This run uses the IHP SG13G2 PDK with a modified .lib file. The gates' delay, capacitance and power values were changed, so the results differ from those of the original IHP SG13G2. The other PDK files (.lef, .gds, wire RC) are unchanged.

### src/rtl/mini68k_pkg.sv
// mini68k_pkg: shared decode definitions for the mini68k decode stage.
//   - opcode, effective-address (EA) mode and size encodings
//   - EXT_MAX: the most extension words one instruction can carry
//   - assembler FSM state encoding (S_OP / S_EXT / S_OUT)
//   - helpers: ea_ext_words, instr_ext_words, instr_illegal, decode_class
package mini68k_pkg;

   // Opcode field ir[15:12]
   localparam logic [3:0] OP_IMM     = 4'h0;
   localparam logic [3:0] OP_MOVE_B  = 4'h1;
   localparam logic [3:0] OP_MOVE_L  = 4'h2;
   localparam logic [3:0] OP_MOVE_W  = 4'h3;
   localparam logic [3:0] OP_MISC    = 4'h4;
   localparam logic [3:0] OP_BCC     = 4'h6;
   localparam logic [3:0] OP_ALU_OR  = 4'h8;
   localparam logic [3:0] OP_ALU_SUB = 4'h9;
   localparam logic [3:0] OP_LINE_A  = 4'hA;
   localparam logic [3:0] OP_ALU_AND = 4'hC;
   localparam logic [3:0] OP_ALU_ADD = 4'hD;
   localparam logic [3:0] OP_LINE_F  = 4'hF;

   // ir[11:6] selectors for JSR / JMP inside the OP_MISC line
   localparam logic [5:0] JSR_SEL = 6'b111010;
   localparam logic [5:0] JMP_SEL = 6'b111011;

   // EA modes that carry extension words
   localparam logic [2:0] EA_DISP  = 3'b101;
   localparam logic [2:0] EA_INDEX = 3'b110;
   localparam logic [2:0] EA_EXT   = 3'b111;

   // Register sub-field meanings when mode is EA_EXT
   localparam logic [2:0] EA_ABS_W    = 3'b000;
   localparam logic [2:0] EA_ABS_L    = 3'b001;
   localparam logic [2:0] EA_PC_DISP  = 3'b010;
   localparam logic [2:0] EA_PC_INDEX = 3'b011;
   localparam logic [2:0] EA_IMM      = 3'b100;

   // Operation sizes
   localparam logic [1:0] SIZE_B = 2'b00;
   localparam logic [1:0] SIZE_W = 2'b01;
   localparam logic [1:0] SIZE_L = 2'b10;

   localparam int EXT_MAX = 4;

   // Assembler FSM states
   typedef logic [1:0] state_t;
   localparam state_t S_OP  = 2'd0;
   localparam state_t S_EXT = 2'd1;
   localparam state_t S_OUT = 2'd2;

   // Class flags and size decoded from one opcode word
   typedef struct packed {
      logic       is_move;
      logic       is_alu;
      logic       is_branch;
      logic       is_jump;
      logic       is_immediate;
      logic       illegal;
      logic [1:0] size;
   } dec_t;

   function automatic logic is_move_op(input logic [3:0] op);
      return (op == OP_MOVE_B) || (op == OP_MOVE_W) || (op == OP_MOVE_L);
   endfunction

   // MOVE encodes its size in the opcode itself; every other class uses ir[7:6]
   function automatic logic [1:0] instr_size(input logic [15:0] ir);
      logic [1:0] size;
      size = ir[7:6];
      if (ir[15:12] == OP_MOVE_B)      size = SIZE_B;
      else if (ir[15:12] == OP_MOVE_W) size = SIZE_W;
      else if (ir[15:12] == OP_MOVE_L) size = SIZE_L;
      return size;
   endfunction

   function automatic logic [2:0] ea_ext_words(input logic [2:0] mode,
                                                input logic [2:0] ea_reg,
                                                input logic [1:0] size);
      logic [2:0] n;
      n = 3'd0;
      if (mode == EA_DISP || mode == EA_INDEX) begin
         n = 3'd1;
      end else if (mode == EA_EXT) begin
         case (ea_reg)
            EA_ABS_W, EA_PC_DISP, EA_PC_INDEX: n = 3'd1;
            EA_ABS_L: n = 3'd2;
            EA_IMM:   n = (size == SIZE_L) ? 3'd2 : 3'd1;
            default:  n = 3'd0;
         endcase
      end
      return n;
   endfunction

   // Total extension words following the opcode word; never exceeds EXT_MAX
   function automatic logic [2:0] instr_ext_words(input logic [15:0] ir);
      logic [1:0] size;
      logic [2:0] n;
      size = instr_size(ir);
      if (is_move_op(ir[15:12])) begin
         n = ea_ext_words(ir[5:3], ir[2:0], size) + ea_ext_words(ir[8:6], ir[11:9], size);
      end else if (ir[15:12] == OP_IMM) begin
         n = ((size == SIZE_L) ? 3'd2 : 3'd1) + ea_ext_words(ir[5:3], ir[2:0], size);
      end else if (ir[15:12] == OP_BCC) begin
         n = (ir[7:0] == 8'h00) ? 3'd1 : 3'd0;
      end else begin
         n = ea_ext_words(ir[5:3], ir[2:0], size);
      end
      return n;
   endfunction

   // Mode 111 with register 101..111 has no defined meaning
   function automatic logic ea_bad(input logic [2:0] mode, input logic [2:0] ea_reg);
      return (mode == EA_EXT) && (ea_reg > EA_IMM);
   endfunction

   function automatic logic instr_illegal(input logic [15:0] ir);
      logic bad;
      if (ir[15:12] == OP_LINE_A || ir[15:12] == OP_LINE_F) bad = 1'b1;
      else if (is_move_op(ir[15:12])) bad = ea_bad(ir[5:3], ir[2:0]) || ea_bad(ir[8:6], ir[11:9]);
      else if (ir[15:12] == OP_BCC)   bad = 1'b0;
      else                            bad = ea_bad(ir[5:3], ir[2:0]);
      return bad;
   endfunction

   // Class flags; illegal is left clear here and filled in by the stage
   function automatic dec_t decode_class(input logic [15:0] ir);
      dec_t d;
      d.is_move      = is_move_op(ir[15:12]);
      d.is_alu       = (ir[15:12] == OP_ALU_ADD) || (ir[15:12] == OP_ALU_SUB) ||
                       (ir[15:12] == OP_ALU_AND) || (ir[15:12] == OP_ALU_OR);
      d.is_branch    = (ir[15:12] == OP_BCC);
      d.is_jump      = (ir[15:12] == OP_MISC) && (ir[11:6] == JSR_SEL || ir[11:6] == JMP_SEL);
      d.is_immediate = (ir[15:12] == OP_IMM);
      d.illegal      = 1'b0;
      d.size         = instr_size(ir);
      return d;
   endfunction

endpackage

### src/rtl/mini68k_decode_if.sv
// mini68k_decode_if: fetch-side and execute-side handshake bundle of the
// decode stage.
//   slave  : the decode stage (takes fetch words, drives the decoded instruction)
//   master : the environment (fetch unit + execute control)
interface mini68k_decode_if #(parameter int ADDR_W = 24);
   logic              fetch_valid;
   logic              fetch_ready;
   logic [15:0]       fetch_word;
   logic              flush;
   logic [ADDR_W-1:0] flush_pc;
   logic              out_valid;
   logic              out_ready;
   logic [15:0]       out_ir;
   logic [63:0]       out_ext;
   logic [2:0]        out_ext_cnt;
   logic [ADDR_W-1:0] out_pc;
   logic [3:0]        out_opcode;
   logic [1:0]        out_op_size;
   logic              out_is_move;
   logic              out_is_alu;
   logic              out_is_branch;
   logic              out_is_jump;
   logic              out_is_immediate;
   logic              out_illegal;

   modport slave (
      input  fetch_valid, fetch_word, flush, flush_pc, out_ready,
      output fetch_ready, out_valid, out_ir, out_ext, out_ext_cnt, out_pc,
             out_opcode, out_op_size, out_is_move, out_is_alu, out_is_branch,
             out_is_jump, out_is_immediate, out_illegal
   );

   modport master (
      output fetch_valid, fetch_word, flush, flush_pc, out_ready,
      input  fetch_ready, out_valid, out_ir, out_ext, out_ext_cnt, out_pc,
             out_opcode, out_op_size, out_is_move, out_is_alu, out_is_branch,
             out_is_jump, out_is_immediate, out_illegal
   );
endinterface

### src/rtl/mini68k_fetch_fifo.sv
// mini68k_fetch_fifo: FIFO_DEPTH x 16 prefetch buffer (FIFO_DEPTH power of two).
//   clk, rst_n : clock, async active-low reset
//   clear      : drop every stored word (wins over push/pop)
//   push, din  : write din when not full
//   pop, dout  : dout is the head word; pop advances when not empty
//   count      : words currently stored (0..FIFO_DEPTH)
module mini68k_fetch_fifo #(
   parameter int FIFO_DEPTH = 4,
   localparam int PTR_W = $clog2(FIFO_DEPTH),
   localparam int CNT_W = PTR_W + 1
) (
   input  logic             clk,
   input  logic             rst_n,
   input  logic             clear,
   input  logic             push,
   input  logic             pop,
   input  logic [15:0]      din,
   output logic [15:0]      dout,
   output logic [CNT_W-1:0] count
);

   logic [15:0]      mem_q [FIFO_DEPTH];
   logic [15:0]      mem_d [FIFO_DEPTH];
   logic [PTR_W-1:0] wr_ptr_q, wr_ptr_d;
   logic [PTR_W-1:0] rd_ptr_q, rd_ptr_d;
   logic [CNT_W-1:0] count_q, count_d;
   logic             push_ok, pop_ok;

   // Pointers wrap naturally because the depth is a power of two
   always_comb begin
      mem_d    = mem_q;
      wr_ptr_d = wr_ptr_q;
      rd_ptr_d = rd_ptr_q;
      count_d  = count_q;
      push_ok  = push && (count_q != CNT_W'(FIFO_DEPTH));
      pop_ok   = pop && (count_q != '0);
      if (clear) begin
         wr_ptr_d = '0;
         rd_ptr_d = '0;
         count_d  = '0;
      end else begin
         if (push_ok) begin
            mem_d[wr_ptr_q] = din;
            wr_ptr_d        = wr_ptr_q + 1'b1;
         end
         if (pop_ok) rd_ptr_d = rd_ptr_q + 1'b1;
         case ({push_ok, pop_ok})
            2'b10:   count_d = count_q + 1'b1;
            2'b01:   count_d = count_q - 1'b1;
            default: count_d = count_q;
         endcase
      end
   end

   always_ff @(posedge clk or negedge rst_n) begin
      if (!rst_n) begin
         mem_q    <= '{default: '0};
         wr_ptr_q <= '0;
         rd_ptr_q <= '0;
         count_q  <= '0;
      end else begin
         mem_q    <= mem_d;
         wr_ptr_q <= wr_ptr_d;
         rd_ptr_q <= rd_ptr_d;
         count_q  <= count_d;
      end
   end

   assign dout  = mem_q[rd_ptr_q];
   assign count = count_q;

endmodule

### src/rtl/mini68k_decode_stage.sv
// mini68k_decode_stage: buffers fetched words, gathers each opcode word with
// its 0-4 extension words and presents one decoded instruction plus its PC.
//   clk, rst_n : clock, async active-low reset
//   bus        : mini68k_decode_if.slave
//                fetch_valid/fetch_ready/fetch_word : incoming words
//                flush/flush_pc                     : pipeline redirect
//                out_valid/out_ready + out_*        : decoded instruction
// Optional feature macro: MINI68K_DEC_ILLEGAL_EN flags illegal encodings
// (line A/F, mode 111 reg 101..111) and issues them with no extension words.
module mini68k_decode_stage
   import mini68k_pkg::*;
#(
   parameter int FIFO_DEPTH = 4,
   parameter int ADDR_W     = 24,
   localparam int CNT_W     = $clog2(FIFO_DEPTH) + 1
) (
   input logic clk,
   input logic rst_n,
   mini68k_decode_if.slave bus
);

   logic [CNT_W-1:0]       fifo_count;
   logic [15:0]            fifo_dout;
   logic                   fifo_push, fifo_pop, fifo_empty, load_op;

   state_t                 state_q, state_d;
   logic [ADDR_W-1:0]      pc_next_q, pc_next_d;
   logic [ADDR_W-1:0]      pc_q, pc_d;
   logic [15:0]            ir_q, ir_d;
   logic [EXT_MAX*16-1:0]  ext_q, ext_d;
   logic [2:0]             ext_cnt_q, ext_cnt_d;
   logic [1:0]             ext_idx_q, ext_idx_d;
   dec_t                   dec_q, dec_d, dec_new;
   logic [2:0]             cnt_new;

   // Words arriving during a flush are dropped; no push while full
   assign bus.fetch_ready = (fifo_count != CNT_W'(FIFO_DEPTH));
   assign fifo_push       = bus.fetch_valid && bus.fetch_ready && !bus.flush;
   assign fifo_empty      = (fifo_count == '0);

   mini68k_fetch_fifo #(.FIFO_DEPTH(FIFO_DEPTH)) u_fifo (
      .clk   (clk),
      .rst_n (rst_n),
      .clear (bus.flush),
      .push  (fifo_push),
      .pop   (fifo_pop),
      .din   (bus.fetch_word),
      .dout  (fifo_dout),
      .count (fifo_count)
   );

   // Decode of the FIFO head, used whenever it is taken as an opcode word
   always_comb begin
      dec_new = decode_class(fifo_dout);
`ifdef MINI68K_DEC_ILLEGAL_EN
      dec_new.illegal = instr_illegal(fifo_dout);
      cnt_new = dec_new.illegal ? 3'd0 : instr_ext_words(fifo_dout);
`else
      cnt_new = instr_ext_words(fifo_dout);
`endif
   end

   // Assembler: S_OUT can hand off and take the next opcode in the same
   // cycle, which is what gives one zero-extension instruction per clock.
   always_comb begin
      state_d   = state_q;
      pc_next_d = pc_next_q;
      pc_d      = pc_q;
      ir_d      = ir_q;
      ext_d     = ext_q;
      ext_cnt_d = ext_cnt_q;
      ext_idx_d = ext_idx_q;
      dec_d     = dec_q;
      fifo_pop  = 1'b0;
      load_op   = 1'b0;
      if (bus.flush) begin
         state_d   = S_OP;
         pc_next_d = bus.flush_pc;
      end else begin
         case (state_q)
            S_OP: load_op = !fifo_empty;
            S_EXT: begin
               if (!fifo_empty) begin
                  fifo_pop = 1'b1;
                  for (int k = 0; k < EXT_MAX; k++) begin
                     if (ext_idx_q == 2'(k)) ext_d[k*16 +: 16] = fifo_dout;
                  end
                  ext_idx_d = ext_idx_q + 2'd1;
                  if ({1'b0, ext_idx_q} + 3'd1 == ext_cnt_q) state_d = S_OUT;
               end
            end
            S_OUT: begin
               if (bus.out_ready) begin
                  if (!fifo_empty) load_op = 1'b1;
                  else             state_d = S_OP;
               end
            end
            default: state_d = S_OP;
         endcase
         if (load_op) begin
            fifo_pop  = 1'b1;
            ir_d      = fifo_dout;
            pc_d      = pc_next_q;
            dec_d     = dec_new;
            ext_d     = '0;
            ext_cnt_d = cnt_new;
            ext_idx_d = 2'd0;
            state_d   = (cnt_new != 3'd0) ? S_EXT : S_OUT;
         end
         if (fifo_pop) pc_next_d = pc_next_q + ADDR_W'(2);
      end
   end

   always_ff @(posedge clk or negedge rst_n) begin
      if (!rst_n) begin
         state_q   <= S_OP;
         pc_next_q <= '0;
         pc_q      <= '0;
         ir_q      <= '0;
         ext_q     <= '0;
         ext_cnt_q <= '0;
         ext_idx_q <= '0;
         dec_q     <= '0;
      end else begin
         state_q   <= state_d;
         pc_next_q <= pc_next_d;
         pc_q      <= pc_d;
         ir_q      <= ir_d;
         ext_q     <= ext_d;
         ext_cnt_q <= ext_cnt_d;
         ext_idx_q <= ext_idx_d;
         dec_q     <= dec_d;
      end
   end

   assign bus.out_valid        = (state_q == S_OUT);
   assign bus.out_ir           = ir_q;
   assign bus.out_ext          = ext_q;
   assign bus.out_ext_cnt      = ext_cnt_q;
   assign bus.out_pc           = pc_q;
   assign bus.out_opcode       = ir_q[15:12];
   assign bus.out_op_size      = dec_q.size;
   assign bus.out_is_move      = dec_q.is_move;
   assign bus.out_is_alu       = dec_q.is_alu;
   assign bus.out_is_branch    = dec_q.is_branch;
   assign bus.out_is_jump      = dec_q.is_jump;
   assign bus.out_is_immediate = dec_q.is_immediate;
   assign bus.out_illegal      = dec_q.illegal;

endmodule
### src/flat_wrapper.sv
// flat-port wrapper written by rule: the top's interface ports become plain ports
module mini68k_decode_stage_flat import mini68k_pkg::*;
#(
   parameter int FIFO_DEPTH = 4,
   parameter int ADDR_W     = 24,
   localparam int CNT_W     = $clog2(FIFO_DEPTH) + 1
)
  (clk, rst_n, bus_fetch_valid, bus_fetch_word, bus_flush, bus_flush_pc, bus_out_ready, bus_fetch_ready, bus_out_valid, bus_out_ir, bus_out_ext, bus_out_ext_cnt, bus_out_pc, bus_out_opcode, bus_out_op_size, bus_out_is_move, bus_out_is_alu, bus_out_is_branch, bus_out_is_jump, bus_out_is_immediate, bus_out_illegal);
  mini68k_decode_if #(.ADDR_W(ADDR_W)) bus_i ();
  input logic clk;
  input logic rst_n;
  input wire logic [$bits(bus_i.fetch_valid)-1:0] bus_fetch_valid;
  input wire logic [$bits(bus_i.fetch_word)-1:0] bus_fetch_word;
  input wire logic [$bits(bus_i.flush)-1:0] bus_flush;
  input wire logic [$bits(bus_i.flush_pc)-1:0] bus_flush_pc;
  input wire logic [$bits(bus_i.out_ready)-1:0] bus_out_ready;
  output wire logic [$bits(bus_i.fetch_ready)-1:0] bus_fetch_ready;
  output wire logic [$bits(bus_i.out_valid)-1:0] bus_out_valid;
  output wire logic [$bits(bus_i.out_ir)-1:0] bus_out_ir;
  output wire logic [$bits(bus_i.out_ext)-1:0] bus_out_ext;
  output wire logic [$bits(bus_i.out_ext_cnt)-1:0] bus_out_ext_cnt;
  output wire logic [$bits(bus_i.out_pc)-1:0] bus_out_pc;
  output wire logic [$bits(bus_i.out_opcode)-1:0] bus_out_opcode;
  output wire logic [$bits(bus_i.out_op_size)-1:0] bus_out_op_size;
  output wire logic [$bits(bus_i.out_is_move)-1:0] bus_out_is_move;
  output wire logic [$bits(bus_i.out_is_alu)-1:0] bus_out_is_alu;
  output wire logic [$bits(bus_i.out_is_branch)-1:0] bus_out_is_branch;
  output wire logic [$bits(bus_i.out_is_jump)-1:0] bus_out_is_jump;
  output wire logic [$bits(bus_i.out_is_immediate)-1:0] bus_out_is_immediate;
  output wire logic [$bits(bus_i.out_illegal)-1:0] bus_out_illegal;
  assign bus_i.fetch_valid = bus_fetch_valid;
  assign bus_i.fetch_word = bus_fetch_word;
  assign bus_i.flush = bus_flush;
  assign bus_i.flush_pc = bus_flush_pc;
  assign bus_i.out_ready = bus_out_ready;
  assign bus_fetch_ready = bus_i.fetch_ready;
  assign bus_out_valid = bus_i.out_valid;
  assign bus_out_ir = bus_i.out_ir;
  assign bus_out_ext = bus_i.out_ext;
  assign bus_out_ext_cnt = bus_i.out_ext_cnt;
  assign bus_out_pc = bus_i.out_pc;
  assign bus_out_opcode = bus_i.out_opcode;
  assign bus_out_op_size = bus_i.out_op_size;
  assign bus_out_is_move = bus_i.out_is_move;
  assign bus_out_is_alu = bus_i.out_is_alu;
  assign bus_out_is_branch = bus_i.out_is_branch;
  assign bus_out_is_jump = bus_i.out_is_jump;
  assign bus_out_is_immediate = bus_i.out_is_immediate;
  assign bus_out_illegal = bus_i.out_illegal;
  mini68k_decode_stage #(.FIFO_DEPTH(FIFO_DEPTH), .ADDR_W(ADDR_W)) u_core (.clk(clk), .rst_n(rst_n), .bus(bus_i));
endmodule
### config.mk
export PLATFORM = ihp-sg13g2
export DESIGN_NAME = mini68k_decode_stage_flat
export DESIGN_NICKNAME = d
export VERILOG_FILES = /design/src/rtl/mini68k_pkg.sv /design/src/rtl/mini68k_decode_if.sv /design/src/rtl/mini68k_fetch_fifo.sv /design/src/rtl/mini68k_decode_stage.sv /design/src/flat_wrapper.sv
export SDC_FILE = /design/constraint.sdc
export NUM_CORES = 1
export LEC_CHECK = 0
export ABC_AREA = 1
export BUFFER_PORTS_ARGS = -buffer_cell sg13g2_buf_4
export CAP_MARGIN = 20
export CORE_UTILIZATION = 56
export CTS_CLUSTER_SIZE = 8
export DETAILED_ROUTE_END_ITERATION = 8
export LIB_FILES = /design/modified/sg13g2_stdcell_typ_1p20V_25C.lib
export MAX_ROUTING_LAYER = Metal4
export PLACE_DENSITY = 0.81
export RECOVER_POWER = 50
export SLEW_MARGIN = 5
export SYNTH_ARGS = -nofsm -noshare
export SYNTH_HDL_FRONTEND = slang
export SYNTH_HIERARCHICAL = 1
export SYNTH_SLANG_ARGS = --single-unit
export TNS_END_PERCENT = 5
### constraint.sdc
create_clock -name clk -period 2.3 [get_ports clk]
set_clock_uncertainty 0.15 [all_clocks]
set_input_delay 0.115 -clock clk [delete_from_list [all_inputs] [get_ports clk]]
set_output_delay 0.115 -clock clk [all_outputs]
set_load 0.05 [all_outputs]
### ihp-sg13g2_excerpts/config.mk
# Excerpt of ihp-sg13g2/config.mk
# A value set with ?= is a default, which the design's own settings replace.
export DONT_USE_CELLS += \
sg13g2_lgcp_1 \
sg13g2_sighold \
sg13g2_slgcp_1 \
sg13g2_dfrbp_2
export IO_PLACER_V ?= Metal2
export IO_PLACER_H ?= Metal3
export MIN_ROUTING_LAYER    ?= Metal2
export MAX_ROUTING_LAYER    ?= Metal5
### ihp-sg13g2_excerpts/tech.lef
# Excerpt of ihp-sg13g2/lef/sg13g2_tech.lef
LAYER Metal2
  TYPE ROUTING ;
  DIRECTION VERTICAL ;
  PITCH 0.48 ;
  WIDTH 0.20 ;
END Metal2
LAYER Metal3
  TYPE ROUTING ;
  DIRECTION HORIZONTAL ;
  PITCH 0.42 ;
  WIDTH 0.20 ;
END Metal3
LAYER Metal4
  TYPE ROUTING ;
  DIRECTION VERTICAL ;
  PITCH 0.48 ;
  WIDTH 0.20 ;
END Metal4
LAYER Metal5
  TYPE ROUTING ;
  DIRECTION HORIZONTAL ;
  PITCH 0.42 ;
  WIDTH 0.20 ;
END Metal5
# Excerpt of ihp-sg13g2/lef/sg13g2_stdcell.lef
SITE CoreSite
  CLASS CORE ;
  SIZE 0.48 BY 3.78 ;
END CoreSite
### ihp-sg13g2_excerpts/setRC.tcl
# Excerpt of ihp-sg13g2/setRC.tcl
# kohm/um and pF/um, for estimates until the routed wires are extracted.
set_layer_rc -layer Metal2 -resistance 2.53519E-03 -capacitance 1.69121E-04
set_layer_rc -layer Metal3 -resistance 1.54329E-03 -capacitance 1.82832E-04
set_layer_rc -layer Metal4 -resistance 6.31424E-04 -capacitance 1.66454E-04
set_layer_rc -layer Metal5 -resistance 6.84051E-04 -capacitance 8.57431E-05
set_wire_rc -signal -resistance 2.07259E-03 -capacitance 1.73072E-04
set_wire_rc -clock -resistance 2.48603E-03 -capacitance 1.44812E-04
### ihp-sg13g2_excerpts/modified/cells.lib
/* modified .lib: these are not the original PDK's values */
/* An excerpt, not the whole library; the values are the modified ones that the flow read. Cells:
   for some kinds of gate, the type with the most total area after synthesis of the first run. It
   also covers part of the worst setup path after synthesis of the first run. Some of that path's
   arcs have their delay table, with only the index points near the path's slews and loads. Of an
   arc's conditions, only those that set its delay on the path are kept. The other tables are
   samples, cut to their first index points. Other cells, attributes and tables are omitted. */
/* /design/modified/sg13g2_stdcell_typ_1p20V_25C.lib (modified) */
library (sg13g2_stdcell_typ_1p20V_25C) {
  delay_model : table_lookup;
  capacitive_load_unit (1,pf);
  leakage_power_unit : "1pW";
  time_unit : "1ns";
  voltage_unit : "1V";
  nom_voltage : 1.2;
  power_lut_template (POWER_7x7ds1) {
    variable_1 : input_transition_time;
    variable_2 : total_output_net_capacitance;
  }
  lu_table_template (TIMING_DELAY_7x7ds1) {
    variable_1 : input_net_transition;
    variable_2 : total_output_net_capacitance;
  }
  power_lut_template (passive_POWER_7x1ds1) {
    variable_1 : input_transition_time;
  }
  cell (sg13g2_a21oi_1) {
    area : 9.072;
    cell_leakage_power : 75.5548;
    pin (Y) {
      direction : "output";
      function : "!((A1*A2)+B1)";
      timing () {
        related_pin : "B1";
        timing_sense : negative_unate;
        timing_type : combinational;
        when : "(A1 * !A2)";
        cell_fall (TIMING_DELAY_7x7ds1) {
          index_1 ("0.0186, 0.0966");
          index_2 ("0.001, 0.0234");
          values ( \
            "0.0158054, 0.0527907", \
            "0.0312744, 0.0855713" \
          );
        }
      }
      internal_power () {
        related_pin : "B1";
        rise_power (POWER_7x7ds1) {
          index_1 ("0.0186, 0.0966, 0.174");
          index_2 ("0.001, 0.0234");
          values ( \
            "0.00260164, 0.00312072", \
            "0.00253268, 0.00283201", \
            "0.00271133, 0.0027432" \
          );
        }
      }
    }
    pin (A1) {
      direction : "input";
      capacitance : 0.00289336;
    }
    pin (A2) {
      direction : "input";
      capacitance : 0.00292751;
    }
    pin (B1) {
      direction : "input";
      capacitance : 0.00276316;
    }
  }
  cell (sg13g2_and2_1) {
    area : 9.072;
    pin (X) {
      direction : "output";
      function : "(A*B)";
      timing () {
        related_pin : "A";
        timing_sense : positive_unate;
        timing_type : combinational;
        cell_rise (TIMING_DELAY_7x7ds1) {
          index_1 ("0.0186, 0.0966, 0.174, 0.3294, 0.6408");
          index_2 ("0.001, 0.0234, 0.039");
          values ( \
            "0.0490601, 0.0999607, 0.132301", \
            "0.0728805, 0.124501, 0.156785", \
            "0.0885121, 0.140744, 0.173196", \
            "0.110605, 0.164996, 0.197266", \
            "0.140064, 0.199828, 0.23202" \
          );
        }
      }
    }
    pin (A) {
      direction : "input";
      capacitance : 0.00340703;
    }
    pin (B) {
      direction : "input";
      capacitance : 0.0033984;
    }
  }
  cell (sg13g2_and2_2) {
    area : 10.8864;
    cell_leakage_power : 143.018;
    pin (X) {
      direction : "output";
      function : "(A*B)";
    }
    pin (A) {
      direction : "input";
      capacitance : 0.00340178;
    }
    pin (B) {
      direction : "input";
      capacitance : 0.00342131;
    }
  }
  cell (sg13g2_buf_1) {
    area : 7.2576;
    cell_leakage_power : 156.65;
    pin (X) {
      direction : "output";
      function : "A";
      timing () {
        related_pin : "A";
        timing_sense : positive_unate;
        timing_type : combinational;
        cell_rise (TIMING_DELAY_7x7ds1) {
          index_1 ("0.0186, 0.0966");
          index_2 ("0.0234, 0.039");
          values ( \
            "0.104937, 0.144591", \
            "0.135797, 0.175516" \
          );
        }
      }
    }
    pin (A) {
      direction : "input";
      capacitance : 0.00269343;
    }
  }
  cell (sg13g2_dfrbpq_1) {
    area : 48.9888;
    cell_leakage_power : 612.619;
    pin (Q) {
      direction : "output";
      function : "IQ";
      timing () {
        related_pin : "CLK";
        timing_sense : non_unate;
        timing_type : rising_edge;
        cell_fall (TIMING_DELAY_7x7ds1) {
          index_1 ("0.0186, 0.0966, 0.174");
          index_2 ("0.001, 0.0234");
          values ( \
            "0.111085, 0.150565", \
            "0.138164, 0.177734", \
            "0.156367, 0.195917" \
          );
        }
      }
    }
    pin (CLK) {
      direction : "input";
      capacitance : 0.00357289;
      internal_power () {
        rise_power (passive_POWER_7x1ds1) {
          index_1 ("0.0186, 0.0966, 0.174");
          values ( \
            "0.0117096, 0.0113001, 0.0113281" \
          );
        }
      }
    }
    pin (D) {
      direction : "input";
      capacitance : 0.00183131;
    }
    pin (RESET_B) {
      direction : "input";
      capacitance : 0.00656179;
    }
    ff (IQ,IQN) {
      clear : "RESET_B'";
      clocked_on : "CLK";
      next_state : "D";
    }
  }
  cell (sg13g2_inv_1) {
    area : 5.4432;
    cell_leakage_power : 69.9336;
    pin (Y) {
      direction : "output";
      function : "!(A)";
      timing () {
        related_pin : "A";
        timing_sense : negative_unate;
        timing_type : combinational;
        cell_fall (TIMING_DELAY_7x7ds1) {
          index_1 ("0.0966, 0.174");
          index_2 ("0.001, 0.0234");
          values ( \
            "0.0345253, 0.102529", \
            "0.0438539, 0.132149" \
          );
        }
      }
    }
    pin (A) {
      direction : "input";
      capacitance : 0.0026954;
    }
  }
  cell (sg13g2_mux2_1) {
    area : 18.144;
    cell_leakage_power : 201.998;
    pin (X) {
      direction : "output";
      function : "(!S*A0)+(S*A1)";
      timing () {
        related_pin : "A0";
        timing_sense : positive_unate;
        timing_type : combinational;
        cell_rise (TIMING_DELAY_7x7ds1) {
          index_1 ("0.0186, 0.0966");
          index_2 ("0.001, 0.0234, 0.039");
          values ( \
            "0.0754296, 0.142855, 0.185236", \
            "0.109336, 0.177079, 0.219553" \
          );
        }
      }
    }
    pin (A0) {
      direction : "input";
      capacitance : 0.00308641;
    }
    pin (A1) {
      direction : "input";
      capacitance : 0.00320192;
    }
    pin (S) {
      direction : "input";
      capacitance : 0.00560584;
    }
  }
  cell (sg13g2_nand2_1) {
    area : 7.2576;
    cell_leakage_power : 86.1203;
    pin (Y) {
      direction : "output";
      function : "!(A*B)";
      timing () {
        related_pin : "A";
        timing_sense : negative_unate;
        timing_type : combinational;
        cell_rise (TIMING_DELAY_7x7ds1) {
          index_1 ("0.0186, 0.0966, 0.174");
          index_2 ("0.001, 0.0234");
          values ( \
            "0.0215821, 0.0825173", \
            "0.0415203, 0.123037", \
            "0.0514703, 0.155143" \
          );
        }
      }
    }
    pin (A) {
      direction : "input";
      capacitance : 0.00282821;
    }
    pin (B) {
      direction : "input";
      capacitance : 0.00291856;
    }
  }
  cell (sg13g2_nor2_1) {
    area : 7.2576;
    cell_leakage_power : 77.1189;
    pin (Y) {
      direction : "output";
      function : "!(A+B)";
      timing () {
        related_pin : "A";
        timing_sense : negative_unate;
        timing_type : combinational;
        cell_rise (TIMING_DELAY_7x7ds1) {
          index_1 ("0.0186, 0.0966");
          index_2 ("0.001, 0.0234");
          values ( \
            "0.0415284, 0.171188", \
            "0.0649545, 0.202" \
          );
        }
      }
      internal_power () {
        related_pin : "B";
        rise_power (POWER_7x7ds1) {
          index_1 ("0.0186, 0.0966");
          index_2 ("0.001, 0.0234, 0.039");
          values ( \
            "0.00191086, 0.00226826, 0.00227041", \
            "0.0018395, 0.00205158, 0.00208197" \
          );
        }
      }
    }
    pin (A) {
      direction : "input";
      capacitance : 0.00273661;
    }
    pin (B) {
      direction : "input";
      capacitance : 0.00262715;
    }
  }
  cell (sg13g2_o21ai_1) {
    area : 9.072;
    cell_leakage_power : 102.578;
    pin (Y) {
      direction : "output";
      function : "!((A1+A2)*B1)";
      timing () {
        related_pin : "A1";
        timing_sense : negative_unate;
        timing_type : combinational;
        cell_rise (TIMING_DELAY_7x7ds1) {
          index_1 ("0.0186, 0.0966, 0.174");
          index_2 ("0.001, 0.0234");
          values ( \
            "0.0648363, 0.216918", \
            "0.0924879, 0.248351", \
            "0.110467, 0.275252" \
          );
        }
      }
    }
    pin (A1) {
      direction : "input";
      capacitance : 0.00458531;
    }
    pin (A2) {
      direction : "input";
      capacitance : 0.00454322;
    }
    pin (B1) {
      direction : "input";
      capacitance : 0.0043651;
    }
  }
  cell (sg13g2_or2_1) {
    area : 9.072;
    cell_leakage_power : 148.215;
    pin (X) {
      direction : "output";
      function : "(A+B)";
      timing () {
        related_pin : "A";
        timing_sense : positive_unate;
        timing_type : combinational;
        cell_rise (TIMING_DELAY_7x7ds1) {
          index_1 ("0.0186, 0.0966");
          index_2 ("0.001, 0.0234");
          values ( \
            "0.049039, 0.106437", \
            "0.0813714, 0.139224" \
          );
        }
      }
    }
    pin (A) {
      direction : "input";
      capacitance : 0.00301187;
    }
    pin (B) {
      direction : "input";
      capacitance : 0.00280249;
    }
  }
  cell (sg13g2_tielo) {
    area : 7.2576;
    cell_leakage_power : 82.7226;
    pin (L_LO) {
      direction : "output";
      function : "0";
    }
  }
  cell (sg13g2_xnor2_1) {
    area : 14.5152;
    cell_leakage_power : 142.18;
    pin (Y) {
      direction : "output";
      function : "!(A^B)";
      timing () {
        related_pin : "A";
        timing_sense : non_unate;
        timing_type : combinational;
        cell_rise (TIMING_DELAY_7x7ds1) {
          index_1 ("0.0186, 0.0966, 0.174");
          index_2 ("0.001, 0.0234, 0.039");
          values ( \
            "0.0571159, 0.195736, 0.290164", \
            "0.0860347, 0.229512, 0.324323", \
            "0.104, 0.258685, 0.354315" \
          );
        }
      }
    }
    pin (A) {
      direction : "input";
      capacitance : 0.00522826;
    }
    pin (B) {
      direction : "input";
      capacitance : 0.00473213;
    }
  }
}
# results with the modified .lib
* Yosys cells after proc, flatten, opt, wreduce, memory -nomap -nowiden *
Cells that the tools add are included.

word-level totals
  flip-flop bits (word level) = 213
  latch bits = 0
  bits in writable memories = 0
  memory bits (read-only) = 0
  input port bits = 45
  output and inout port bits = 121
  memories kept = 0

cells by class
  add/subtract/negate cells = 9
  multipliers = 0
  div/mod/pow operators = 0
  magnitude comparators = 3
  eq/ne operators = 41
  shifts and indexed selects = 0
  mux-type cells = 58
  bitwise logic cells = 3
  reductions and logical operators = 44

operators by type and width
  operator               number
  $mux 64                3
  $mux 16                7
  $bwmux 64              1
  $mux 24                2
  $mux 2                 18
  $mux 3                 12
  $bmux 16 s2            1
  $demux 16 s2           1
  $add 24x2->24 const B  1
  $eq 3x3->1 const B     8
  $pmux 3 s3             2
  $eq 4x4->1 const B     4
  $reduce_and 4->1       4
  $reduce_bool 2->1      8
  $eq 3x2->1 const B     4
  $eq 6x6->1 const B     2
  $eq 2x2->1 const B     5
  $logic_not 3->1        3
  $reduce_bool 3->1      3
  $eq 4x2->1 const B     2
  $eq 4x3->1 const B     2
  $logic_not 8->1        1
  $logic_or 1x1->1       8
  $mux 1                 8
  30 further kinds       48

* Depth between registers and ports, before layout *
Gate-level depths: netlist of the first run.

  depth in word-level cells = 22
  depth in mapped cells = 20

* Hierarchy *
Netlist of the first run, hierarchy kept.

modules (own cells, without submodules)
  module                times used  cells an instance  area an instance (um^2)  seq. area each (um^2)
  mini68k_decode_stage  1           709                11615.1                  6956.4
  mini68k_fetch_fifo    1           368                6021.4                   3478.2

* Worst setup path before layout of the first run *
OpenSTA, ideal clock, no wires.

  path type = reg2reg
  start = reg u_core.u_fifo.rd_ptr_q[0]
  end = reg u_core.state_q[1]
  setup time = 86 ps
  data arrival time = 1550 ps
  data required time = 2064 ps
  setup slack = 514 ps
  cell stages (with the launch flop) = 20
  path buffers = 2
  period minus slack after synthesis = 1786 ps
  cells stage by stage = dfrbpq_1 > buf_1 > inv_1 > buf_1 > nand2_1 > a22oi_1 > inv_1 > nand2_1 > nand2_1 > a22oi_1 > and2_1 > a21oi_1 > nor3_1 > and2_1 > a21oi_1 > inv_1 > a22oi_1 > nor2_1 > a21oi_1 > a21oi_1

on the way
  word-level cells in the longest chain between the ends = 22
  elaborated cells on any way between the ends = 57
  classes of those cells = add/sub: 2; eq/ne: 19; mux: 24; bitwise: 1; reduce/logical: 11

ends and longest elaborated chain
  item                                            RTL line                              source
  start: declaration                              mini68k_fetch_fifo.sv:25              logic [PTR_W-1:0] rd_ptr_q, rd_ptr_d;
  start signal: assignment                        mini68k_fetch_fifo.sv:64              rd_ptr_q <= rd_ptr_d;
  $not 2->3 (not written as such) (*)             mini68k_fetch_fifo.sv:69              assign dout = mem_q[rd_ptr_q];
  $bmux 16 s2 (*)                                 mini68k_fetch_fifo.sv:69
  $mux 16 (not written as such) (*) (2 in a row)  mini68k_fetch_fifo.sv:69
  via u_core.fifo_dout[13]                        mini68k_decode_stage.sv:23            logic [15:0] fifo_dout;
  $eq 4x2->1                                      mini68k_pkg.sv:63, mini68k_pkg.sv:72
  $mux 2                                          mini68k_pkg.sv:72                     else if (ir[15:12] == OP_MOVE_L) size = SIZE_L;
  $mux 2                                          mini68k_pkg.sv:71                     else if (ir[15:12] == OP_MOVE_W) size = SIZE_W;
  $mux 2                                          mini68k_pkg.sv:70                     if (ir[15:12] == OP_MOVE_B) size = SIZE_B;
  (+6 left out)                                   n/a
  $mux 3                                          mini68k_pkg.sv:99                     if (is_move_op(ir[15:12])) begin
  $add 3x3->3                                     mini68k_pkg.sv:102                    n = ((size == SIZE_L) ? 3'd2 : 3'd1) + ea_ext_words(ir[5:3], ir[2:0], size);
  $mux 3                                          mini68k_pkg.sv:101                    end else if (ir[15:12] == OP_IMM) begin
  $mux 3 (*)                                      mini68k_pkg.sv:99
  $reduce_bool 3->1 (*)                           mini68k_decode_stage.sv:108           state_d = (cnt_new != 3'd0) ? S_EXT : S_OUT;
  $mux 2 (*)                                      mini68k_decode_stage.sv:108
  $mux 2 (*)                                      mini68k_decode_stage.sv:100           if (load_op) begin
  $mux 2 (*)                                      mini68k_decode_stage.sv:76            if (bus.flush) begin
  end signal: assignment                          mini68k_decode_stage.sv:125           state_q <= state_d;
  end: declaration                                mini68k_decode_stage.sv:26            state_t state_q, state_d;

The timed path passes the listed nets; every way through them passes the cells marked *. The select of a mux whose other input is x is not followed.
A chain may end at the register's enable or synchronous reset.

* Worst setup path in the final report of the first run *
  start = in bus_out_ready
  end = reg u_core.pc_next_q[2]

on the way
  word-level cells in the longest chain between the ends = 6

ends and longest elaborated chain
  item                         RTL line                     source
  start: declaration           flat_wrapper.sv:16           input wire logic [$bits(bus_i.out_ready)-1:0] bus_out_ready;
  $mux 1                       mini68k_decode_stage.sv:93   if (bus.out_ready) begin
  $pmux 1 s2                   mini68k_decode_stage.sv:80   case (state_q)
  $mux 1                       mini68k_decode_stage.sv:76
  $mux 1                       mini68k_decode_stage.sv:100
  $mux 1                       mini68k_decode_stage.sv:76
  $reduce_bool 2->1 (no line)  n/a
  end signal: assignment       mini68k_decode_stage.sv:126  pc_next_q <= pc_next_d;
  end: declaration             mini68k_decode_stage.sv:27   logic [ADDR_W-1:0] pc_next_q, pc_next_d;

No other way between the ends. The select of a mux whose other input is x is not followed.

* Cells and area after synthesis of the first run, for the excerpt's cell types *
cells by type
  cell type                      number  area of all instances (um^2)
  dfrbpq_1                       213     10434.6
  a21oi_1                        208     1887.0
  nor2_1                         194     1408.0
  nand2_1                        95      689.5
  inv_1                          126     685.8
  o21ai_1                        51      462.7
  buf_1                          48      348.4
  xnor2_1                        13      188.7
  mux2_1                         5       90.7
  and2_2                         2       21.8
  and2_1                         2       18.1
  or2_1                          2       18.1
  tielo                          1       7.3
  types not in the excerpt (21)  117     1375.8
  total                          1077    17636.5

* Slew, load and delay along the worst setup path after synthesis of the first run *
OpenSTA, ideal clock, no wires.

launch
  path type = reg2reg
  launch clock arrival = 0.0000 ns

arcs
  cell type  pins      edge in and out  slew at the input (ns)  load (pF)  arc delay (ns)  output arrival (ns)
  dfrbpq_1   CLK -> Q  rise -> fall     0.0000                  0.0027     0.1076          0.1076
  buf_1      A -> X    fall -> fall     0.0139                  0.0266     0.1029          0.2104
  inv_1      A -> Y    fall -> rise     0.0814                  0.0166     0.0817          0.2921
  buf_1      A -> X    rise -> rise     0.0726                  0.0287     0.1397          0.4319
  nand2_1    A -> Y    rise -> fall     0.1139                  0.0029     0.0626          0.4945
  a22oi_1    A2 -> Y   fall -> rise     0.0445                  0.0115     0.0945          0.5890
  inv_1      A -> Y    rise -> fall     0.0970                  0.0112     0.0656          0.6546
  nand2_1    A -> Y    fall -> rise     0.0472                  0.0082     0.0510          0.7057
  nand2_1    A -> Y    rise -> fall     0.0481                  0.0142     0.0933          0.7990
  a22oi_1    A1 -> Y   fall -> rise     0.0937                  0.0063     0.0804          0.8794
  and2_1     A -> X    rise -> rise     0.0693                  0.0139     0.0940          0.9734
  a21oi_1    A1 -> Y   rise -> fall     0.0513                  0.0025     0.0416          1.0150
  nor3_1     C -> Y    fall -> rise     0.0295                  0.0123     0.1586          1.1736
  and2_1     A -> X    rise -> rise     0.1887                  0.0057     0.1015          1.2752
  a21oi_1    B1 -> Y   rise -> fall     0.0313                  0.0026     0.0212          1.2964
  inv_1      A -> Y    fall -> rise     0.0300                  0.0030     0.0255          1.3219
  a22oi_1    A1 -> Y   rise -> fall     0.0198                  0.0059     0.0468          1.3687
  nor2_1     A -> Y    fall -> rise     0.0462                  0.0077     0.0892          1.4578
  a21oi_1    A1 -> Y   rise -> fall     0.0824                  0.0029     0.0514          1.5092
  a21oi_1    A1 -> Y   fall -> rise     0.0347                  0.0018     0.0405          1.5498

end of the path
  data arrival time = 1.5498 ns
  data required time = 2.0638 ns
  setup slack = 0.5141 ns

# results with the modified .lib
==> results of run 1 <==
state kept, by name, summed over array words and instances (netlist names), 3 cells and up:
register and cells:
u_core/bus.out_ir 16, u_core/u_fifo/count 3, u_core/u_fifo/mem_q 64, u_core/bus.out_ext_cnt 3
u_core/bus.out_pc 24, u_core/pc_next_q 24, u_core/bus.out_ext 64
layout by cell type, fill, tap and decap left out, drive strengths merged, types with 2 or more instances in the layout:
cell	n
nor4	3
nand2b	3
a221oi	8
dlygate4sd3	47
o21ai	51
dfrbpq	213
xnor2	13
a22oi	34
nand2	98
nor3	20
xor2	2
a21o	4
and2	4
mux2	5
buf	316
and3	2
nand3	7
or2	2
nor2	195
a21oi	210
nor2b	3
nand4	7
inv	129
cell type report:
type                       instances  area [um2]
clock buffer                      33        1388
clock inverter                     1       10.89
fill                            1395        9166
inverter                         128       704.0
multi-input combinational        671        5908
sequential                       213       10430
tie                                1       7.258
timing repair buffer             331        3179
report_power, final:
part	internal [mW]	switching [mW]
logic	1.24	3.47
clock network	1.89	1.20
registers	7.24	0.554
cell usage after synthesis (5+ instances only):
library cell and n:
dfrbpq_1 213, buf_4 6, nor2_1 194, nand3_1 7, nor3_1 15, nand2_1 95, buf_1 48, nor3_2 5
a221oi_1 8, o21ai_1 51, buf_8 5, a21oi_1 208, xnor2_1 13, nand4_1 7, buf_2 5, inv_1 126
a22oi_1 34, mux2_1 5
logic make-up after synthesis:
group / Yosys count / synth area share (%)
AO/OA/AOI/OAI: 307 / 16.53
XOR/XNOR: 15 / 1.235
buffers and inverters: 192 / 7.387
flip-flops: 213 / 59.16
multiplexers: 5 / 0.5144
other: 1 / 0.04115
AND/OR/NAND/NOR: 344 / 15.13
what timing repair did:
action | in CTS | in global routing
endpoints found under the hold margin | 94 | 0
setup endpoints to repair | 0 | 3
gates resized for setup | 0 | 3
hold buffers | 47 | 0
worst register-to-register path: cells and delay by family, from the launching register on:
family | cells | stage delay, ns
flops | 1 | 0.16
simple gates | 5 | 0.47
compound gates | 3 | 0.29
buf+inv | 5 | 1.00
path summary, 6_finish.rpt:
check | start | to | slack, ns | cells past startpoint
max | bus_out_ready | u_core/pc_next_q[2] | 0.14 | 15
min | bus_flush | u_core/pc_next_q[0] | 0.02 | 3
max reg2reg | u_core/u_fifo/count[0] | u_core/pc_next_q[2] | 0.16 | 13
min reg2reg | u_core/pc_next_q[0] | u_core/pc_next_q[0] | 0.07 | 2
max in group asynchronous | rst_n | u_core/pc_next_q[21] | 0.90 | 5
min in group asynchronous | rst_n | u_core/u_fifo/mem_q[25] | 0.42 | 3
per-layer routing:
metal	routed length (um)	track usage (%)
Metal5	0	-
Metal4	1354	0.5187
Metal2	19300	27.05
Metal3	16620	16.90
stage by stage:
step / utilization, % / cells / power, mW / setup WS (ns)
final: 70.24 / 1378 / 15.59 / 0.1366
after global routing: 70.24 / 1378 / 16.20 / -0.01260
after CTS: 73.06 / 1378 / 16.29 / 0.1579
after detailed placement: 66.02 / 1297 / 13.11 / 0.2750
after global placement: 65.98 / 1295 / 12.99 / 0.4105
after floorplan: - / 1077 / 10.95 / 0.5141
==> metrics.txt, run 1 <==
Initial DRT Pass Iterations 6; GRT Total Usage between 10% and 20%; Post-CTS Setup Repair Bufs 0; CTS tree built; Net Count, Synth roughly 1100; Max VDD drop between 0.01 and 0.015 V; slowest stage cell, crit path dlygate4sd3_1; Vias 8501; routed len/inst about 27 um; Final TNS setup 0 ns; CTS max path bufs 3; Die X 212.5 um; synthesized area per cell about 16 um2; yosys warns 5; Final Setup Violations 0; total grt overflow 0; WP data arrival 2.21 ns; hold crit path type in -> reg; max-cap check violation count 0; combined buffer and inverter count along the critical path 8; Synth Cell Area between 15000 and 20000 um2; PwrDens a little over 700 nW/um2; total wire length between 30 and 40 mm; DR iter-0 viols 462; Tmin final between 2 and 2.5 ns; Final Net Count around 1400; CP Cell Sequence dlygate4sd3_1 -> buf_4 -> nor2_1 -> inv_1 -> nand2_1 -> inv_1 -> o21ai_1 -> nor2_2 -> inv_1 -> buf_1 -> nor2_1 -> a22oi_1 -> dlygate4sd3_1 -> o21ai_1 -> dlygate4sd3_1; Fmax 462.2 MHz; core area around 31000 um2; Starting Density between 50% and 60%; top post-synthesis cells by area dfrbpq_1, a21oi_1, nor2_1, nand2_1, inv_1; Netlist cell types 34; vias in the first global route ~8500; worst endpoint required time about 2.4 ns; post-route cell area between 20000 and 25000 um2; Leakage about 1000 nW; Setup crit start kind input port; area leader, netlist dfrbpq_1; crit share post-route 94.06%; Synth Register Bits around 210; crit path max fanout 6; port bufs between 150 and 200; Fin Hold WS around 0.015 ns; clock transition time at the flip-flop clock pins of the worst setup and hold paths roughly 0.020 ns; crit path capture type register; worst relative slew slack between 70% and 80%; chip height between 200 and 250 um; DIE AREA ~45000 um2; final max-slew violation count 0; pins over their fanout limit 0; crit path kind in -> reg; clk root buf buf_8; Seq/Total Area, Yosys 59.16%; placed cell area about 20000 um2; Inserted Clock Buffers 32; # IOs roughly 170; drt drc 0; CTS H-tree lvls 2; Core Rows 46; post-synth top area share around 60%; Top FF cell, synth dfrbpq_1; n_taps 0; worst skew pair latency roughly 0.29 ns; post-route ant nets 0; first-pass GRT wire length around 60 mm; Final Wtd Congestion between 0.5 and 0.6; Vias/cell slightly above 6; Fin. Hold Viols 0; Worst-Margin Slew between 0.5 and 0.6 ns; post-DP HPWL just under 30 mm; share of post-route cells with drive strength above 1 between 7 and 8%; status finished, final reports clean; synthesized instance count between 1000 and 1500; TritonCTS Sinks 213; Antenna Cells 0; crit-path leading delay family buffers and inverters; initial antenna violation count 0; CP peak stage delay between 0.3 and 0.4 ns; unrepaired setup endpoints after global routing yes; area grow syn2layout 22.64%; pin count of the biggest net entering global routing 9
Note: power is estimated with default switching activity, not from simulation.
==> inputs of run 2 (changes only) <==
--- a/config.mk
+++ b/config.mk
@@ -8,12 +8,14 @@
 export ABC_AREA = 1
 export BUFFER_PORTS_ARGS = -buffer_cell sg13g2_buf_4
 export CAP_MARGIN = 20
-export CORE_UTILIZATION = 56
+export CELL_PAD_IN_SITES_DETAIL_PLACEMENT = 1
+export CELL_PAD_IN_SITES_GLOBAL_PLACEMENT = 1
+export CORE_UTILIZATION = 45
 export CTS_CLUSTER_SIZE = 8
 export DETAILED_ROUTE_END_ITERATION = 8
 export LIB_FILES = /design/modified/sg13g2_stdcell_typ_1p20V_25C.lib
 export MAX_ROUTING_LAYER = Metal4
-export PLACE_DENSITY = 0.81
+export PLACE_DENSITY_LB_ADDON = 0.1
 export RECOVER_POWER = 50
 export SLEW_MARGIN = 5
 export SYNTH_ARGS = -nofsm -noshare
# results with the modified .lib
==> metrics.txt, run 2 (synthesis results as in run 1) <==
Placement Setup Slack 0.3207 ns; initial antenna violation count 0; placed cell area around 20000 um2; Initial DRT Pass Iterations 4; PwrDens 719.7 nW/um2; pin count of the biggest net entering global routing 9; setup ws final slightly below 0.3 ns; CP Depth 16; post-route cell area between 20000 and 25000 um2; cell count of the worst reg-to-reg path 16; GRT Total Usage a little over an eighth; worst skew pair latency 0.29 ns; Final Net Count 1426; crit path capture type register; CP Cell Sequence buf_1 -> buf_1 -> a21oi_1 -> a22oi_1 -> a21oi_1 -> nor2_1 -> and2_1 -> a21oi_1 -> nor3_1 -> and2_1 -> a21oi_1 -> inv_1 -> a22oi_1 -> nor2_1 -> a21oi_1 -> a21oi_1; total wire length 39.92 mm; Metal4 WL ~400 um; hold endpoint u_core/bus.out_pc[0]; crit share post-route 87.38%; CTS tree built; crit-path leading delay family simple AND/OR/NAND/NOR gates; unrepaired setup endpoints after global routing no; DR iter-0 viols between 300 and 400; Starting Density a little under half; Metal2 WL around 21 mm; highest metal used Metal4; Die X between 200 and 250 um; CTS H-tree lvls 2; Fin. Hold Viols 0; crit path kind reg -> reg; Core Rows 52; Inserted Clock Buffers 32; core area between 30000 and 40000 um2; first-pass GRT wire length 63.47 mm; pins over their fanout limit 0; combined buffer and inverter count along the critical path 3; Fill cells around 2600; final max-slew violation count 0; Final Wtd Congestion ~0.61; area grow syn2layout 22.71%; max-cap check violation count 0; slowest stage cell, crit path nor3_1; TritonCTS Sinks approximately 210; port bufs between 150 and 200; drt drc 0; Vias/cell between 6 and 7; Worst-Margin Slew approximately 0.48 ns; most frequent cells in the layout buf_1, dfrbpq_1, a21oi_1; most common cell after layout, fill and taps aside buf_1; chip height 233.0 um; vias in the first global route 9157; WP data arrival ~2.1 ns; R2R setup slack slightly below 0.3 ns; Vias 8311; post-route ant nets 0; hold path cells 2; post-DP HPWL 31.28 mm; CP peak stage delay ~0.19 ns; status finished, final reports clean; Fin Hold WS 0.06789 ns; Fmax between 400 and 500 MHz; Final TNS setup 0 ns; Final Setup Violations 0; Crit path top cell by count a21oi_1; HP Start u_core/pc_next_q[0]; hold crit path type reg -> reg; Post-CTS Setup Repair Bufs 0; Antenna Cells 0; CTS max path bufs 3; share of post-route cells with drive strength above 1 under 10%; Leakage around 1500 nW; clk root buf buf_8; crit path max fanout 8; clock transition time at the flip-flop clock pins of the worst setup and hold paths around 0.030 ns; hold_buf cts 51; routed len/inst ~29 um; Tmin final 2.010 ns; Core Util, Final about 56%; worst relative slew slack 80.86%; FF-to-FF End u_core/state_q[1]; Crit Reg-Reg Startpoint u_core/u_fifo/rd_ptr_q[0]; Max VDD drop 0.008531 V; post-CTS sizing 0; Metal3 wire len around 19 mm; # IOs 166; total grt overflow 0; n_taps 0; DIE AREA ~54000 um2; worst endpoint required time 2.35 ns; Setup crit start kind register
[run 2: changes by cell type in the layout (fill, tap and decap cells not counted), sizes merged]
cell,change
dlygate4sd2,-1
dlygate4sd3,+4
[run 2: how the worst max path moves through the flow]
stage | slack (ns) | from | to
floorplan | 0.51 | u_core/u_fifo/rd_ptr_q[0] | u_core/state_q[1]
global placement | 0.35 | u_core/pc_next_q[1] | u_core/pc_next_q[23]
detailed placement | 0.32 | u_core/u_fifo/rd_ptr_q[0] | u_core/state_q[1]
CTS | 0.24 | u_core/u_fifo/count[0] | u_core/pc_next_q[20]
global route | 0.006 | u_core/u_fifo/count[0] | u_core/pc_next_q[20]
finish | 0.29 | u_core/u_fifo/rd_ptr_q[0] | u_core/state_q[1]
[run 2: stage by stage]
step	std cells	total power, mW
final	1381	15.58
after floorplan	1077	10.95
after global routing	1381	16.29
after detailed placement	1296	13.15
after global placement	1296	13.05
after CTS	1381	16.37
[run 2: final cells by class]
class / count / area, um2 / area share, %
tie cells: 1 / 7.258 / 0.03353
clock buffers: 33 / 1388 / 6.413
repair buffers: 334 / 3206 / 14.81
flip-flops and latches: 213 / 10430 / 48.21
multi-input cells: 671 / 5893 / 27.23
inverters: 128 / 704.0 / 3.253
clock inverters: 1 / 10.89 / 0.05030
[run 2: layer usage]
layer	vias to the layer above	global-route usage [%]
Metal1	4325	-
Metal5	-	-
Metal3	61	16.29
Metal2	3925	23.32
Metal4	0	0.02410
[run 2: power breakdown]
part	total (mW)	internal [mW]	switching, mW
sequential	7.78	7.23	0.545
clock	3.11	1.89	1.23
combinational	4.68	1.23	3.45
total	15.6	10.4	5.22
[run 2: worst reg2reg max path: cells and delay by family, from the launching register on]
family	cells	stage delay [ns]
DFF	1	0.17
and+or+nand+nor	5	0.72
buffers and inverters	3	0.35
AOI/OAI and AO/OA	8	0.53
